==> config.mk <==
export PLATFORM = ihp-sg13g2
export DESIGN_NAME = wb_gain_corrector_mc
export DESIGN_NICKNAME = d
export VERILOG_FILES = /design/src/rtl/wb_gain_corrector_mc.sv
export SDC_FILE = /design/constraint.sdc
export NUM_CORES = 1
export LEC_CHECK = 0
export BUFFER_PORTS_ARGS = -buffer_cell sg13g2_buf_2
export CAP_MARGIN = 0
export CORE_UTILIZATION = 64
export DETAILED_ROUTE_END_ITERATION = 7
export PLACE_DENSITY = 0.83
export SETUP_SLACK_MARGIN = 0.4
export SYNTH_ARGS = -nofsm -noshare
export SYNTH_HDL_FRONTEND = slang
export SYNTH_SLANG_ARGS = --single-unit
==> constraint.sdc <==
create_clock -name clk_i -period 4.05 [get_ports clk_i]
set_input_delay 0.6075 -clock clk_i [delete_from_list [all_inputs] [get_ports clk_i]]
set_output_delay 0.6075 -clock clk_i [all_outputs]
set_load 0.01 [all_outputs]
==> src/rtl/wb_gain_corrector_mc.sv <==
`default_nettype none
// +----------------------------------------------------------------------------+
// | wb_gain_corrector_mc                                                       |
// | Per-channel AXI4-Stream white-balance gain with round-half-up, saturation, |
// | double-buffered gains applied at start of frame or immediately.            |
// | Revision: 1.0                                                              |
// +----------------------------------------------------------------------------+
module wb_gain_corrector_mc #(
   parameter int CHANNELS    = 3,
   parameter int COMP_WIDTH  = 10,
   parameter int FRACT_WIDTH = 10,
   parameter int INT_WIDTH   = 2,
   parameter int GAIN_WIDTH  = INT_WIDTH + FRACT_WIDTH,
   parameter int TDATA_WIDTH = 32,
   parameter int FRAME_SYNC  = 1
) (
   input  logic                     clk_i,
   input  logic                     rst_n_i,
   input  logic                     gain_wr_i,
   input  logic [1:0]               gain_sel_i,
   input  logic [GAIN_WIDTH-1:0]    gain_data_i,
   input  logic                     bypass_i,
   output logic                     pending_o,
   output logic [15:0]              frame_cnt_o,
   input  logic                     video_i_tvalid,
   output logic                     video_i_tready,
   input  logic [TDATA_WIDTH-1:0]   video_i_tdata,
   input  logic [TDATA_WIDTH/8-1:0] video_i_tstrb,
   input  logic [TDATA_WIDTH/8-1:0] video_i_tkeep,
   input  logic                     video_i_tlast,
   input  logic                     video_i_tuser,
   output logic                     video_o_tvalid,
   input  logic                     video_o_tready,
   output logic [TDATA_WIDTH-1:0]   video_o_tdata,
   output logic [TDATA_WIDTH/8-1:0] video_o_tstrb,
   output logic [TDATA_WIDTH/8-1:0] video_o_tkeep,
   output logic                     video_o_tlast,
   output logic                     video_o_tuser
);

   localparam int KEEP_WIDTH = TDATA_WIDTH / 8;
   localparam int PROD_WIDTH = COMP_WIDTH + GAIN_WIDTH;
   localparam int USED_WIDTH = CHANNELS * COMP_WIDTH;
   localparam logic [GAIN_WIDTH-1:0] GAIN_ONE   = GAIN_WIDTH'(1) << FRACT_WIDTH;
   localparam logic [PROD_WIDTH:0]   ROUND_HALF = (PROD_WIDTH+1)'(1) << (FRACT_WIDTH-1);
   localparam logic [PROD_WIDTH:0]   COMP_MAX   = (PROD_WIDTH+1)'((1 << COMP_WIDTH) - 1);

   logic en, accept, sof, wr_ok;
   logic [GAIN_WIDTH-1:0] shadow_gain [CHANNELS];
   logic [GAIN_WIDTH-1:0] active_gain [CHANNELS];
   logic [GAIN_WIDTH-1:0] beat_gain   [CHANNELS];
   logic shadow_bypass, active_bypass, beat_bypass, pending;

   assign en             = !video_o_tvalid || video_o_tready;
   assign video_i_tready = en;
   assign accept         = video_i_tvalid && en;
   assign sof            = accept && video_i_tuser;
   assign wr_ok          = gain_wr_i && ({30'd0, gain_sel_i} < 32'(CHANNELS));
   assign pending_o      = pending;

   // An SOF beat must already see the shadow set it is about to promote.
   always_comb begin
      beat_bypass = active_bypass;
      for (int c = 0; c < CHANNELS; c++) beat_gain[c] = active_gain[c];
      if (FRAME_SYNC != 0 && sof) begin
         beat_bypass = shadow_bypass;
         for (int c = 0; c < CHANNELS; c++) beat_gain[c] = shadow_gain[c];
      end
   end

   always_ff @(posedge clk_i) begin
      if (!rst_n_i) begin
         for (int c = 0; c < CHANNELS; c++) begin
            shadow_gain[c] <= GAIN_ONE;
            active_gain[c] <= GAIN_ONE;
         end
         shadow_bypass <= 1'b0;
         active_bypass <= 1'b0;
         pending       <= 1'b0;
      end else begin
         if ((FRAME_SYNC != 0) ? sof : pending) begin
            for (int c = 0; c < CHANNELS; c++) active_gain[c] <= shadow_gain[c];
            active_bypass <= shadow_bypass;
         end
         if (wr_ok) begin
            for (int c = 0; c < CHANNELS; c++)
               if (gain_sel_i == 2'(c)) shadow_gain[c] <= gain_data_i;
            shadow_bypass <= bypass_i;
         end
         // A write coinciding with the SOF accept stays pending for the next frame.
         if (wr_ok)
            pending <= 1'b1;
         else if ((FRAME_SYNC != 0) ? sof : 1'b1)
            pending <= 1'b0;
      end
   end

   always_ff @(posedge clk_i) begin
      if (!rst_n_i)
         frame_cnt_o <= 16'd0;
      else if (sof)
         frame_cnt_o <= frame_cnt_o + 16'd1;
   end

   logic                  s1_valid, s1_last, s1_user, s1_bypass;
   logic [USED_WIDTH-1:0] s1_px;
   logic [KEEP_WIDTH-1:0] s1_keep, s1_strb;
   logic [GAIN_WIDTH-1:0] s1_gain [CHANNELS];

   always_ff @(posedge clk_i) begin
      if (!rst_n_i) begin
         s1_valid  <= 1'b0;
         s1_last   <= 1'b0;
         s1_user   <= 1'b0;
         s1_bypass <= 1'b0;
         s1_px     <= '0;
         s1_keep   <= '0;
         s1_strb   <= '0;
         for (int c = 0; c < CHANNELS; c++) s1_gain[c] <= '0;
      end else if (en) begin
         s1_valid  <= video_i_tvalid;
         s1_last   <= video_i_tlast;
         s1_user   <= video_i_tuser;
         s1_bypass <= beat_bypass;
         s1_px     <= video_i_tdata[USED_WIDTH-1:0];
         s1_keep   <= video_i_tkeep;
         s1_strb   <= video_i_tstrb;
         for (int c = 0; c < CHANNELS; c++) s1_gain[c] <= beat_gain[c];
      end
   end

   logic [PROD_WIDTH-1:0] prod [CHANNELS];

   always_comb begin
      for (int c = 0; c < CHANNELS; c++)
         prod[c] = PROD_WIDTH'(s1_px[c*COMP_WIDTH +: COMP_WIDTH]) * PROD_WIDTH'(s1_gain[c]);
   end

   logic                  s2_valid, s2_last, s2_user, s2_bypass;
   logic [USED_WIDTH-1:0] s2_px;
   logic [KEEP_WIDTH-1:0] s2_keep, s2_strb;
   logic [PROD_WIDTH-1:0] s2_prod [CHANNELS];

   always_ff @(posedge clk_i) begin
      if (!rst_n_i) begin
         s2_valid  <= 1'b0;
         s2_last   <= 1'b0;
         s2_user   <= 1'b0;
         s2_bypass <= 1'b0;
         s2_px     <= '0;
         s2_keep   <= '0;
         s2_strb   <= '0;
         for (int c = 0; c < CHANNELS; c++) s2_prod[c] <= '0;
      end else if (en) begin
         s2_valid  <= s1_valid;
         s2_last   <= s1_last;
         s2_user   <= s1_user;
         s2_bypass <= s1_bypass;
         s2_px     <= s1_px;
         s2_keep   <= s1_keep;
         s2_strb   <= s1_strb;
         for (int c = 0; c < CHANNELS; c++) s2_prod[c] <= prod[c];
      end
   end

   logic [TDATA_WIDTH-1:0] res_data;
   logic [PROD_WIDTH:0]    sum, rnd;

   always_comb begin
      res_data = '0;
      sum      = '0;
      rnd      = '0;
      for (int c = 0; c < CHANNELS; c++) begin
         sum = {1'b0, s2_prod[c]} + ROUND_HALF;
         rnd = sum >> FRACT_WIDTH;
         if (s2_bypass)
            res_data[c*COMP_WIDTH +: COMP_WIDTH] = s2_px[c*COMP_WIDTH +: COMP_WIDTH];
         else if (rnd > COMP_MAX)
            res_data[c*COMP_WIDTH +: COMP_WIDTH] = {COMP_WIDTH{1'b1}};
         else
            res_data[c*COMP_WIDTH +: COMP_WIDTH] = rnd[COMP_WIDTH-1:0];
      end
   end

   always_ff @(posedge clk_i) begin
      if (!rst_n_i) begin
         video_o_tvalid <= 1'b0;
         video_o_tdata  <= '0;
         video_o_tstrb  <= '0;
         video_o_tkeep  <= '0;
         video_o_tlast  <= 1'b0;
         video_o_tuser  <= 1'b0;
      end else if (en) begin
         video_o_tvalid <= s2_valid;
         video_o_tdata  <= res_data;
         video_o_tstrb  <= s2_strb;
         video_o_tkeep  <= s2_keep;
         video_o_tlast  <= s2_last;
         video_o_tuser  <= s2_user;
      end
   end

   generate
      if (USED_WIDTH < TDATA_WIDTH) begin : g_pad_unused
         logic unused_pad;
         assign unused_pad = ^video_i_tdata[TDATA_WIDTH-1:USED_WIDTH];
      end
   endgenerate

endmodule
`default_nettype wire

**Word-level counts from Yosys, hierarchy flattened**

Memories as Yosys holds them, arrays and structs flattened.
Index checks and enable logic that the tools add are counted.

- Multiplexer cells: 41
- Add/sub/neg operators: 4
- $lt $le $gt $ge: 4
- Equal/unequal tests: 2
- Bitwise logic cells: 12
- Reduce and logical (&&, ||, !) cells: 7
- $mul: 3

Operators by type and width:

| cell | count |
|---|---|
| 12-bit 2-to-1 mux | 9 |
| 22-bit by 10-bit adder with 23-bit output, second input constant | 3 |
| 10-bit by 12-bit multiplier with 22-bit output | 3 |
| 22-bit 2-to-1 mux | 3 |
| 10-bit 2-to-1 mux | 6 |
| 13-bit by 10-bit > comparator with 1-bit output, second input constant | 3 |
| 36-bit 2-to-1 mux | 1 |
| 1-bit 2-to-1 mux | 22 |
| 16-bit by 1-bit adder with 16-bit output, second input constant | 1 |
| 1-bit OR | 12 |
| 1-bit logical AND | 3 |
| 2-bit by 1-bit == test with 1-bit output, second input constant | 1 |
| 2-bit == test, second input constant | 1 |
| 2-bit logical NOT | 1 |
| 2-bit < comparator, second input constant | 1 |
| 2-bit nonzero test | 1 |
| 1-bit logical NOT | 1 |
| 1-bit logical OR | 1 |

- Bits of input ports: 62
- RAM bits: 174
- Register bits after elaboration: 144
- Memories kept: 4

Memory list:

| memory | words | width | rd ports | clocked after memory_dff | wr ports | line | source |
|---|---|---|---|---|---|---|---|
| s2_prod | 3 | 22 | 3 | 0 | 3 | 142 | `logic [PROD_WIDTH-1:0] s2_prod [CHANNELS];` |
| active_gain | 3 | 12 | 3 | 0 | 3 | 50 | `logic [GAIN_WIDTH-1:0] active_gain [CHANNELS];` |
| s1_gain | 3 | 12 | 3 | 0 | 3 | 108 | `logic [GAIN_WIDTH-1:0] s1_gain [CHANNELS];` |
| shadow_gain | 3 | 12 | 3 | 0 | 3 | 49 | `logic [GAIN_WIDTH-1:0] shadow_gain [CHANNELS];` |

**Depth between registers and ports, before layout**

Gate-level depths: netlist of run 1.

- Depth in word-level cells: 8
- Gate-level depth with buffers: 31

**Worst setup path before layout of run 1**

No wires, ideal clock.

- Kind: register to register
- Start: memory s1_gain[0][15] (netlist bit)
- End: memory s2_prod[0][41] (netlist bit)
- Period minus slack after synthesis: 3404 ps
- Arrival: 3278 ps
- Buffers on the path: 7
- Stages on the path, launching flop included: 31
- Path slack: 646 ps
- Required time: 3924 ps
- Cells stage by stage: dfrbpq_1 > buf_8 > nand2_1 > xnor2_1 > xnor2_1 > xnor2_1 > buf_2 > mux2_1 > or4_1 > or3_1 > buf_1 > a21o_1 > buf_2 > a21oi_1 > nor2_1 > a221oi_1 > buf_2 > o21ai_1 > and4_1 > buf_2 > o21ai_1 > nand2_2 > a221oi_1 > buf_4 > a21oi_1 > o21ai_1 > a22oi_1 > nor2_2 > xnor2_1 > nand2_1 > a21oi_1

RTL lines:

| what | line |
|---|---|
| start: declaration | 108 |
| end: declaration | 142 |

==> impl_metrics.tcl, run 1 <==
set metrics [dict create \
    drt_pre_antenna_iters 5 \
    power.total_uw 7502 \
    multiInputGateArea_um2 32800 \
    synth.yosys.seq_area_share_pct 27.52 \
    powerDensity_nw_per_um2 128.9 \
    gp_congestion 0.5249 \
    min-delay-path-class "register to register" \
    count_of_state_elements_after_synthesis 291 \
    finalSetupViolations 0 \
    fanout_violations 0 \
    critical-path-max-stage-delay_ns 0.24 \
    areaGrowthSynthToFinish_pct 12.33 \
    critPathCaptureType "register" \
    n_fill_cell 3808 \
    run_status "completed" \
    dp_hpwl_um 76610 \
    drc_violations_left 0 \
    globalRouteTotalUtil_pct 12.31 \
    design.core.area_um2 79490 \
    route.vias.total 28178 \
    syn-mean-instance-area_um2 12.61 \
    cts_tree "done" \
    cp_most_frequent_cell "sg13g2_o21ai_1" \
    globalRouteOverflowTotal 0 \
    setup.reg_to_reg.worst_slack_ns 0.41 \
    detail_route.wirelength.metal2_um 53580 \
    clockBufferDepth 3 \
    die_width_um 319.5 \
    synthCells 4108 \
    whs_path_depth 2 \
    die_height_um 319.5 \
    library_cell_occupying_the_most_area_in_the_post_synthesis_netlist "sg13g2_dfrbpq_1" \
    max_freq_ghz 0.2746 \
    synth_largest_type_area_fraction_pct 27.52 \
    final_layout_size_suffix_gt1_share_pct 9.020 \
    start_util_pct 65.18 \
    worst_path_dominant_cell_family "compound AO/OA/AOI/OAI gates" \
    layoutNonFillerInstCount 4723 \
    grt_pass1_wl_um 158400 \
    clkSinkCount 291 \
    vdd.ir_drop.worst_mv 7.750 \
    core.rowCount 74 \
    comb_power_share_pct 9.4 \
    power_report.internal_total_uw 6090 \
    finalNetCount 4783 \
    required_ns 4.20 \
    grt_start_max_net_pins 9 \
    worstHoldEndpoint "s2_prod[0][60]" \
    diodes 0 \
    worst_skew_pair_latency_ns 0.28 \
    grt_pass1_vias 25836 \
    power_switching_share_pct 18.81 \
    num_io_pins 123 \
    final_min_period_over_clock_period_pct 89.91 \
    synth_warnings 1 \
    period_needed_ns 3.641 \
    timing_worst_slew_pin_value_ns 0.5045 \
    n_tap_cell 0 \
    clk_pin_slew_worst_paths_ns 0.02 \
    layout.cells.most_common "sg13g2_nand2_1" \
    timing.setup.critical_path_class "register to register" \
    post_synth_main_area_contributors "sg13g2_dfrbpq_1, sg13g2_xnor2_1, sg13g2_nand2_1" \
    power_frac_clock_pct 36.2 \
    post_drt_wl_per_cell_um 21.78 \
    route.antenna.remaining_nets 0 \
    r2r-end "s2_prod[0][41]" \
    power_switching_uw 1411 \
    post-place-cells 4413 \
    hold-worst-slack_ns 0.2892 \
    cts_made_buffers 46 \
    routed_via_density 5.966 \
    cts.htree.levels 3 \
    report.final.hold_viol_count 0 \
    wire_length_on_metal4_um 6707 \
    arrival_ns 3.79 \
    drt-initial-drc-count 1873 \
    die_area_um2 102100 \
    setup_total_negative_slack_ns 0 \
    most-common-layout-cells "sg13g2_nand2_1, sg13g2_xnor2_1, sg13g2_buf_1" \
    combined_area_of_all_synthesized_cells_um2 51810 \
    total_leakage_power_uw 1.652 \
    timing_max_transition_violations_final 0 \
    max-cap-violations 0 \
    initial_antenna_violation_count 0 \
    max_slew_headroom_at_the_worst_pin_pct 79.88 \
    crit_path_max_fanout 8 \
    r2r_depth 27 \
    holdBufCountCts 0 \
    rsz0062_at_grt "yes" \
    portBuffers 118 \
    cts_root_buffer "sg13g2_buf_16" \
    layout.area.seq_um2 14320 \
    slowest_stage "sg13g2_dfrbpq_2" \
    critPathLaunchType "register" \
    hold_startpoint "s2_prod[0][60]" \
    detail_route.wirelength_um 102900 \
    routed-wl-metal3_um 42560 \
    regToRegStartpoint "s1_px[12]" \
    synth_cell_types 39 \
    pwr-share-seq_pct 54.4 \
    finClkSkew_ns 0.01566 \
    buf_inv_on_cp 5 \
]
[synthesized netlist by cell type]
master             n
sg13g2_nand2_1   749
sg13g2_xnor2_1   437
sg13g2_nor2_1    351
sg13g2_a21oi_1   337
sg13g2_o21ai_1   307
sg13g2_dfrbpq_1  291
sg13g2_buf_1     258
sg13g2_and2_1    184
sg13g2_inv_1     144
sg13g2_xor2_1    130
sg13g2_nor3_1     85
sg13g2_mux2_1     75
sg13g2_a221oi_1   73
sg13g2_nand2b_1   72
sg13g2_buf_2      71
sg13g2_a21o_1     68
sg13g2_a22oi_1    67
sg13g2_or2_1      66
sg13g2_nand3_1    62
sg13g2_nand4_1    52
sg13g2_buf_4      45
sg13g2_nor2b_1    40
sg13g2_buf_8      39
sg13g2_nand3b_1   20
sg13g2_and3_1     15
sg13g2_nand2_2    14
sg13g2_or3_1      14
sg13g2_nor4_1     13
sg13g2_and4_1      7
sg13g2_a21oi_2     5
sg13g2_buf_16      3
sg13g2_nor3_2      3
sg13g2_or4_1       3
sg13g2_nor2_2      2
sg13g2_nor4_2      2
sg13g2_a21o_2      1
sg13g2_nand2b_2    1
sg13g2_tiehi       1
sg13g2_tielo       1
[worst max path at each step]
stage	to	startpoint	cells after the start
after floorplan	s2_prod[0][41]	s1_gain[0][15]	30
after global placement	s2_prod[0][41]	s1_gain[0][14]	26
after detailed placement	s2_prod[0][64]	s1_px[22]	26
after CTS	s2_prod[0][20]	s1_px[3]	25
after global routing	s2_prod[0][41]	s1_px[12]	27
final	s2_prod[0][41]	s1_px[12]	27
[flip-flops by register name (all words and copies together) (netlist names), 16 cells and up]
register       count
active_gain       36
s2_prod           39
video_o_tdata     30
s1_px             30
s1_gain           36
shadow_gain       36
frame_cnt_o       16
s2_px             30
[cell type report]
class | count | share of cell area, %
Clock buffer | 50 | 3.897
Inverter | 144 | 1.347
Multi-Input combinational cell | 3255 | 56.37
Sequential cell | 291 | 24.61
Tie cell | 293 | 3.654
Timing Repair Buffer | 690 | 10.12
[metal layers]
layer,global-route usage [%],vias to the layer above,share of wire (%)
Metal1,-,14606,-
Metal2,31.35,12514,52
Metal3,18.80,1054,41
Metal4,0.3292,4,6.5
Metal5,0,-,0.014
[stage by stage]
stage          area, um^2  setup WS [ns]  utilization, %
3_5_place_dp        53090         0.1808           66.79
2_1_floorplan       53920         0.6462               -
6_report            58200         0.4087           73.22
3_3_place_gp        53090         0.2913           66.79
4_1_cts             55830         0.4004           70.24
5_1_grt             58200         0.1365           73.22
[worst min-delay path, stage by stage (launching register included)]
cell	delay [ns]
sg13g2_dfrbpq_1	0.17
sg13g2_nand2_1	0.03
sg13g2_a21oi_1	0.05
[power by group through the flow]
stage          Sequential (uW)  Clock (uW)  Combinational [uW]
2_1_floorplan             4060           0                 534
3_5_place_dp              4100           0                 632
6_report                  4080        2720                 704
4_1_cts                   4080        2730                 646
5_1_grt                   4090        2830                 778
3_3_place_gp              4100           0                 618
[cell families (layout without fill, tap and decap cells)]
kind of cell / count (synthesis) / count (layout) / share of synthesized area (%)
simple gates: 1755 / 1755 / 27.71
mux: 75 / 75 / 2.627
flops: 291 / 291 / 27.52
buf+inv: 560 / 884 / 9.670
compound gates: 858 / 858 / 16.56
xor+xnor: 567 / 567 / 15.89
other cells: 2 / 293 / 0.02802
[what timing repair did]
item                                    4_1_cts  5_1_grt
setup buffers                                48      212
endpoints found under the setup margin       15       21
gates resized for setup                      30      202
pin swaps                                    49      203
Note: power is estimated with default switching activity, not from simulation.
==> run 2: changes to the inputs <==
--- a/config.mk
+++ b/config.mk
@@ -7,9 +7,12 @@
 export LEC_CHECK = 0
 export BUFFER_PORTS_ARGS = -buffer_cell sg13g2_buf_2
 export CAP_MARGIN = 0
-export CORE_UTILIZATION = 64
+export CELL_PAD_IN_SITES_DETAIL_PLACEMENT = 2
+export CELL_PAD_IN_SITES_GLOBAL_PLACEMENT = 2
+export CORE_ASPECT_RATIO = 1.1
+export CORE_UTILIZATION = 40
 export DETAILED_ROUTE_END_ITERATION = 7
-export PLACE_DENSITY = 0.83
+export PLACE_DENSITY_LB_ADDON = 0.1
 export SETUP_SLACK_MARGIN = 0.4
 export SYNTH_ARGS = -nofsm -noshare
 export SYNTH_HDL_FRONTEND = slang
==> impl_metrics.tcl, run 2 (synthesis results as in run 1) <==
set metrics [dict create \
    holdBufCountCts 0 \
    power_switching_share_pct 19.60 \
    finalNetCount 4861 \
    wire_length_on_metal4_um 1569 \
    core.rowCount 99 \
    detail_route.wirelength.metal2_um 71310 \
    arrival_ns 4.10 \
    r2r_depth 40 \
    report.final.hold_viol_count 0 \
    run_status "completed" \
    powerDensity_nw_per_um2 128.3 \
    die_height_um 412.5 \
    start_util_pct 40.40 \
    final_min_period_over_clock_period_pct 97.29 \
    required_ns 4.21 \
    most-common-layout-cells "sg13g2_nand2_1, sg13g2_buf_1, sg13g2_xnor2_1" \
    timing.setup.critical_path_class "register to register" \
    route.antenna.remaining_nets 0 \
    power_frac_clock_pct 36.4 \
    min-delay-path-class "register to register" \
    layoutNonFillerInstCount 4801 \
    drt_pre_antenna_iters 5 \
    comb_power_share_pct 9.9 \
    cts_made_buffers 46 \
    rsz0062_at_grt "yes" \
    layout.cells.most_common "sg13g2_nand2_1" \
    routed-wl-metal3_um 55400 \
    dp_hpwl_um 98080 \
    portBuffers 118 \
    num_io_pins 123 \
    regToRegStartpoint "s1_gain[0][25]" \
    design.core.area_um2 128300 \
    detail_route.wirelength_um 128300 \
    route.vias.total 27591 \
    initial_antenna_violation_count 0 \
    grt_pass1_vias 29177 \
    clkSinkCount 291 \
    critPathLaunchType "register" \
    grt_start_max_net_pins 9 \
    pwr-share-seq_pct 53.7 \
    clk_pin_slew_worst_paths_ns 0.03 \
    layout.area.seq_um2 14320 \
    grt_pass1_wl_um 192100 \
    max-cap-violations 0 \
    critical-path-max-stage-delay_ns 0.24 \
    cts_tree "done" \
    gp_congestion 0.4862 \
    n_tap_cell 0 \
    cts_root_buffer "sg13g2_buf_16" \
    largest_register_ff_count 39 \
    slowest_stage "sg13g2_dfrbpq_2" \
    post-route-cell-area_um2 59240 \
    max_slew_headroom_at_the_worst_pin_pct 75.89 \
    multiInputGateArea_um2 32910 \
    n_fill_cell 8919 \
    post_drt_wl_per_cell_um 26.72 \
    top_register "s2_prod" \
    drt-initial-drc-count 1202 \
    globalRouteTotalUtil_pct 9.983 \
    routed_via_density 5.747 \
    diodes 0 \
    power_switching_uw 1490 \
    placement.setup.worst_slack_ns -0.09199 \
    worst_skew_pair_latency_ns 0.29 \
    crit_start "s1_gain[0][25]" \
    total_leakage_power_uw 4.461 \
    crit_path_max_fanout 6 \
    die_width_um 378.1 \
    finClkSkew_ns 0.01547 \
    fanout_violations 0 \
    final_layout_size_suffix_gt1_share_pct 9.956 \
    areaGrowthSynthToFinish_pct 14.34 \
    critPathCaptureType "register" \
    whs_path_depth 2 \
    period_needed_ns 3.940 \
    drc_violations_left 0 \
    timing_max_transition_violations_final 0 \
    post-place-cells 4422 \
    finalSetupViolations 0 \
    max_freq_ghz 0.2538 \
    clockBufferDepth 3 \
    critical_path_end "s2_prod[0][54]" \
    die_area_um2 156000 \
    r2r-end "s2_prod[0][54]" \
    vdd.ir_drop.worst_mv 5.224 \
    power_report.internal_total_uw 6107 \
    setup_total_negative_slack_ns 0 \
    cts.htree.levels 3 \
    layout_setup_ws_ns 0.1097 \
    globalRouteOverflowTotal 0 \
    timing_worst_slew_pin_value_ns 0.6046 \
    setup.reg_to_reg.worst_slack_ns 0.11 \
    placed_inst_area_um2 53210 \
]
==> run 2: cell types whose count changed in the layout (fill, tap and decap cells not counted), sizes merged <==
cell / delta
buf: +78
==> run 2: metrics by stage <==
step	utilization [%]	hold slack (ns)	total power, uW
detailed placement	41.49	0.2879	4782
CTS	44.30	0.2863	7579
global placement	41.49	0.2821	4765
global route	46.19	0.3034	7850
finish	46.19	0.2888	7602
floorplan	-	0.2729	4598
==> run 2: worst min path at each step <==
stage          slack (ns)           from             to
6_report             0.29        s1_user        s2_user
5_1_grt              0.30        s1_user        s2_user
4_1_cts              0.29        s1_user        s2_user
3_5_place_dp         0.29  video_o_tlast  video_o_tlast
3_3_place_gp         0.28  video_o_tlast  video_o_tlast
2_1_floorplan        0.27     s1_keep[0]     s1_keep[0]
==> run 2: layout make-up <==
class | instances | share of cell area (%)
inverter | 144 | 1.326
multi-input combinational | 3255 | 55.56
clock buffer | 50 | 3.829
tie | 293 | 3.590
timing repair buffer | 768 | 11.52
sequential | 291 | 24.18
==> run 2: power groups by stage <==
stage                     logic [uW]  registers [uW]  clock network, uW
after floorplan                  534            4060                  0
after global placement           658            4110                  0
after detailed placement         673            4110                  0
after CTS                        701            4080               2800
after global routing             843            4090               2910
final                            754            4080               2760
==> run 2: per-layer routing <==
| layer | GRT usage [%] | share of wire, % | vias up |
|---|---|---|---|
| Metal3 | 16.30 | 43 | 252 |
| Metal2 | 24.28 | 56 | 12581 |
| Metal1 | - | - | 14756 |
| Metal4 | 0.01869 | 1.2 | 2 |
| Metal5 | 0 | 0.020 | - |
==> run 2: worst max-delay path, delay by kind of cell (launching register included) <==
| kind | cells | cell delay (ns) |
|---|---|---|
| buffers and inverters | 25 | 1.96 |
| AO/OA/AOI/OAI | 8 | 0.96 |
| AND/OR/NAND/NOR | 6 | 0.50 |
| flip-flops | 1 | 0.24 |
| XOR/XNOR | 1 | 0.11 |
==> run 2: timing repair <==
item	in CTS	in global routing
setup buffers	130	199
resized for setup	84	196
setup endpoints to repair	19	21
pin swaps	86	158
==> run 3: changes to the inputs <==
--- a/config.mk
+++ b/config.mk
@@ -13,7 +13,6 @@
 export CORE_UTILIZATION = 40
 export DETAILED_ROUTE_END_ITERATION = 7
 export PLACE_DENSITY_LB_ADDON = 0.1
-export SETUP_SLACK_MARGIN = 0.4
 export SYNTH_ARGS = -nofsm -noshare
 export SYNTH_HDL_FRONTEND = slang
 export SYNTH_SLANG_ARGS = --single-unit
==> impl_metrics.tcl, run 3 (synthesis results as in run 1) <==
set metrics [dict create \
    report.final.hold_viol_count 0 \
    slowest_stage "sg13g2_dfrbpq_1" \
    finClkSkew_ns 0.01443 \
    top_register "s2_prod" \
    critPathLaunchType "register" \
    post-route-util_pct 43.99 \
    drt-initial-drc-count 1045 \
    post_drt_wl_per_cell_um 26.28 \
    max-cap-violations 0 \
    cts_root_buffer "sg13g2_buf_16" \
    cts_made_buffers 46 \
    cts.htree.levels 3 \
    drc_violations_left 0 \
    clkSinkCount 291 \
    clk_pin_slew_worst_paths_ns 0.03 \
    comb_power_share_pct 9.1 \
    grt_pass1_wl_um 188000 \
    final_min_period_over_clock_period_pct 92.47 \
    worst_skew_pair_latency_ns 0.28 \
    critPathCaptureType "register" \
    final_layout_size_suffix_gt1_share_pct 6.219 \
    n_tap_cell 0 \
    areaGrowthSynthToFinish_pct 8.888 \
    period_needed_ns 3.745 \
    rsz0062_at_grt "yes" \
    power_switching_share_pct 19.39 \
    timing_worst_slew_pin_value_ns 0.6079 \
    crit_path_max_fanout 8 \
    die_area_um2 156000 \
    globalRouteOverflowTotal 0 \
    powerDensity_nw_per_um2 133.4 \
    holdBufCountCts 0 \
    core.rowCount 99 \
    globalRouteTotalUtil_pct 9.763 \
    timing.setup.critical_path_class "register to register" \
    total_leakage_power_uw 4.569 \
    layout.cells.most_common "sg13g2_nand2_1" \
    timing_max_transition_violations_final 0 \
    power_switching_uw 1460 \
    routed_via_density 5.790 \
    power_report.internal_total_uw 6063 \
    detail_route.wirelength_um 120000 \
    fanout_violations 0 \
    grt_pass1_vias 28649 \
    finalNetCount 4627 \
    die_height_um 412.5 \
    initial_antenna_violation_count 0 \
    vdd.ir_drop.worst_mv 5.891 \
    clockBufferDepth 3 \
    arrival_ns 3.90 \
    drt_pre_antenna_iters 5 \
    max_freq_ghz 0.2670 \
    setup_total_negative_slack_ns 0 \
    layout_setup_ws_ns 0.3050 \
    design.core.area_um2 128300 \
    gp_congestion 0.4862 \
    min-delay-path-class "register to register" \
    route.vias.total 26441 \
    required_ns 4.20 \
    diodes 0 \
    pwr-share-seq_pct 54.2 \
    run_status "completed" \
    max_slew_headroom_at_the_worst_pin_pct 75.76 \
    n_fill_cell 9074 \
    grt_start_max_net_pins 9 \
    route.antenna.remaining_nets 0 \
    finalSetupViolations 0 \
    cts_tree "done" \
    dp_hpwl_um 98080 \
    most-common-layout-cells "sg13g2_nand2_1, sg13g2_xnor2_1, sg13g2_buf_1" \
    power.total_uw 7527 \
    portBuffers 118 \
    num_io_pins 123 \
    die_width_um 378.1 \
    start_util_pct 40.40 \
    cp_most_frequent_cell "sg13g2_o21ai_1" \
    critical-path-max-stage-delay_ns 0.23 \
    largest_register_ff_count 39 \
    placement.setup.worst_slack_ns -0.09199 \
    power_frac_clock_pct 36.7 \
]
run 3: cell count changes in the layout (fill, tap and decap cells not counted), sizes merged:
| cell | before | now |
|---|---|---|
| buf | 818 | 584 |
run 3: final cells by class:
cell class                 instances  area (um^2)  share of cell area [%]
multi-input combinational       3255        32610                   57.81
sequential                       291        14270                   25.30
timing repair buffer             534         4353                   7.716
clock buffer                      50         2268                   4.020
tie                              293         2126                   3.769
inverter                         144        783.8                   1.389
run 3: worst max-delay path, delay by kind of cell (launching register included):
| family | cells | cell delay (ns) |
|---|---|---|
| buffers and inverters | 6 | 0.79 |
| XOR/XNOR | 5 | 0.76 |
| AO/OA/AOI/OAI | 10 | 1.03 |
| flip-flops | 1 | 0.23 |
| AND/OR/NAND/NOR | 8 | 0.80 |
run 3: through the flow:
step	std cells	hold slack, ns	cell area (um^2)
3_3_place_gp	4422	0.2821	53210
6_report	4567	0.2877	56420
3_5_place_dp	4422	0.2879	53210
4_1_cts	4477	0.2863	55540
2_1_floorplan	4399	0.2729	53920
5_1_grt	4567	0.3035	56420
run 3: routing by layer:
metal | share of wire, % | GRT usage [%] | wire, um
Metal2 | 54 | 23.42 | 65060
Metal3 | 45 | 16.21 | 53930
Metal4 | 0.83 | 0 | 997
Metal5 | 0.022 | 0 | 26
run 3: worst paths after layout:
kind	startpoint	to	slack [ns]	cells past startpoint
max	s1_gain[0][28]	s2_prod[0][64]	0.31	29
min	s1_user	s2_user	0.29	2
max reg2reg	s1_gain[0][28]	s2_prod[0][64]	0.31	29
min reg2reg	s1_user	s2_user	0.29	2
run 3: power groups by stage:
stage	combinational, uW	clock [uW]	sequential (uW)
finish	688	2760	4080
global route	777	2910	4090
CTS	678	2800	4080
detailed placement	673	0	4110
global placement	658	0	4110
floorplan	534	0	4060
run 3: repair_timing:
item                                    in CTS  in global routing
cloned                                       0                  0
endpoints found under the setup margin       4                 16
setup buffers                                5                 90
hold endpoints to repair                     0                  0
pin swaps                                    5                 62
gates resized for setup                      0                 44
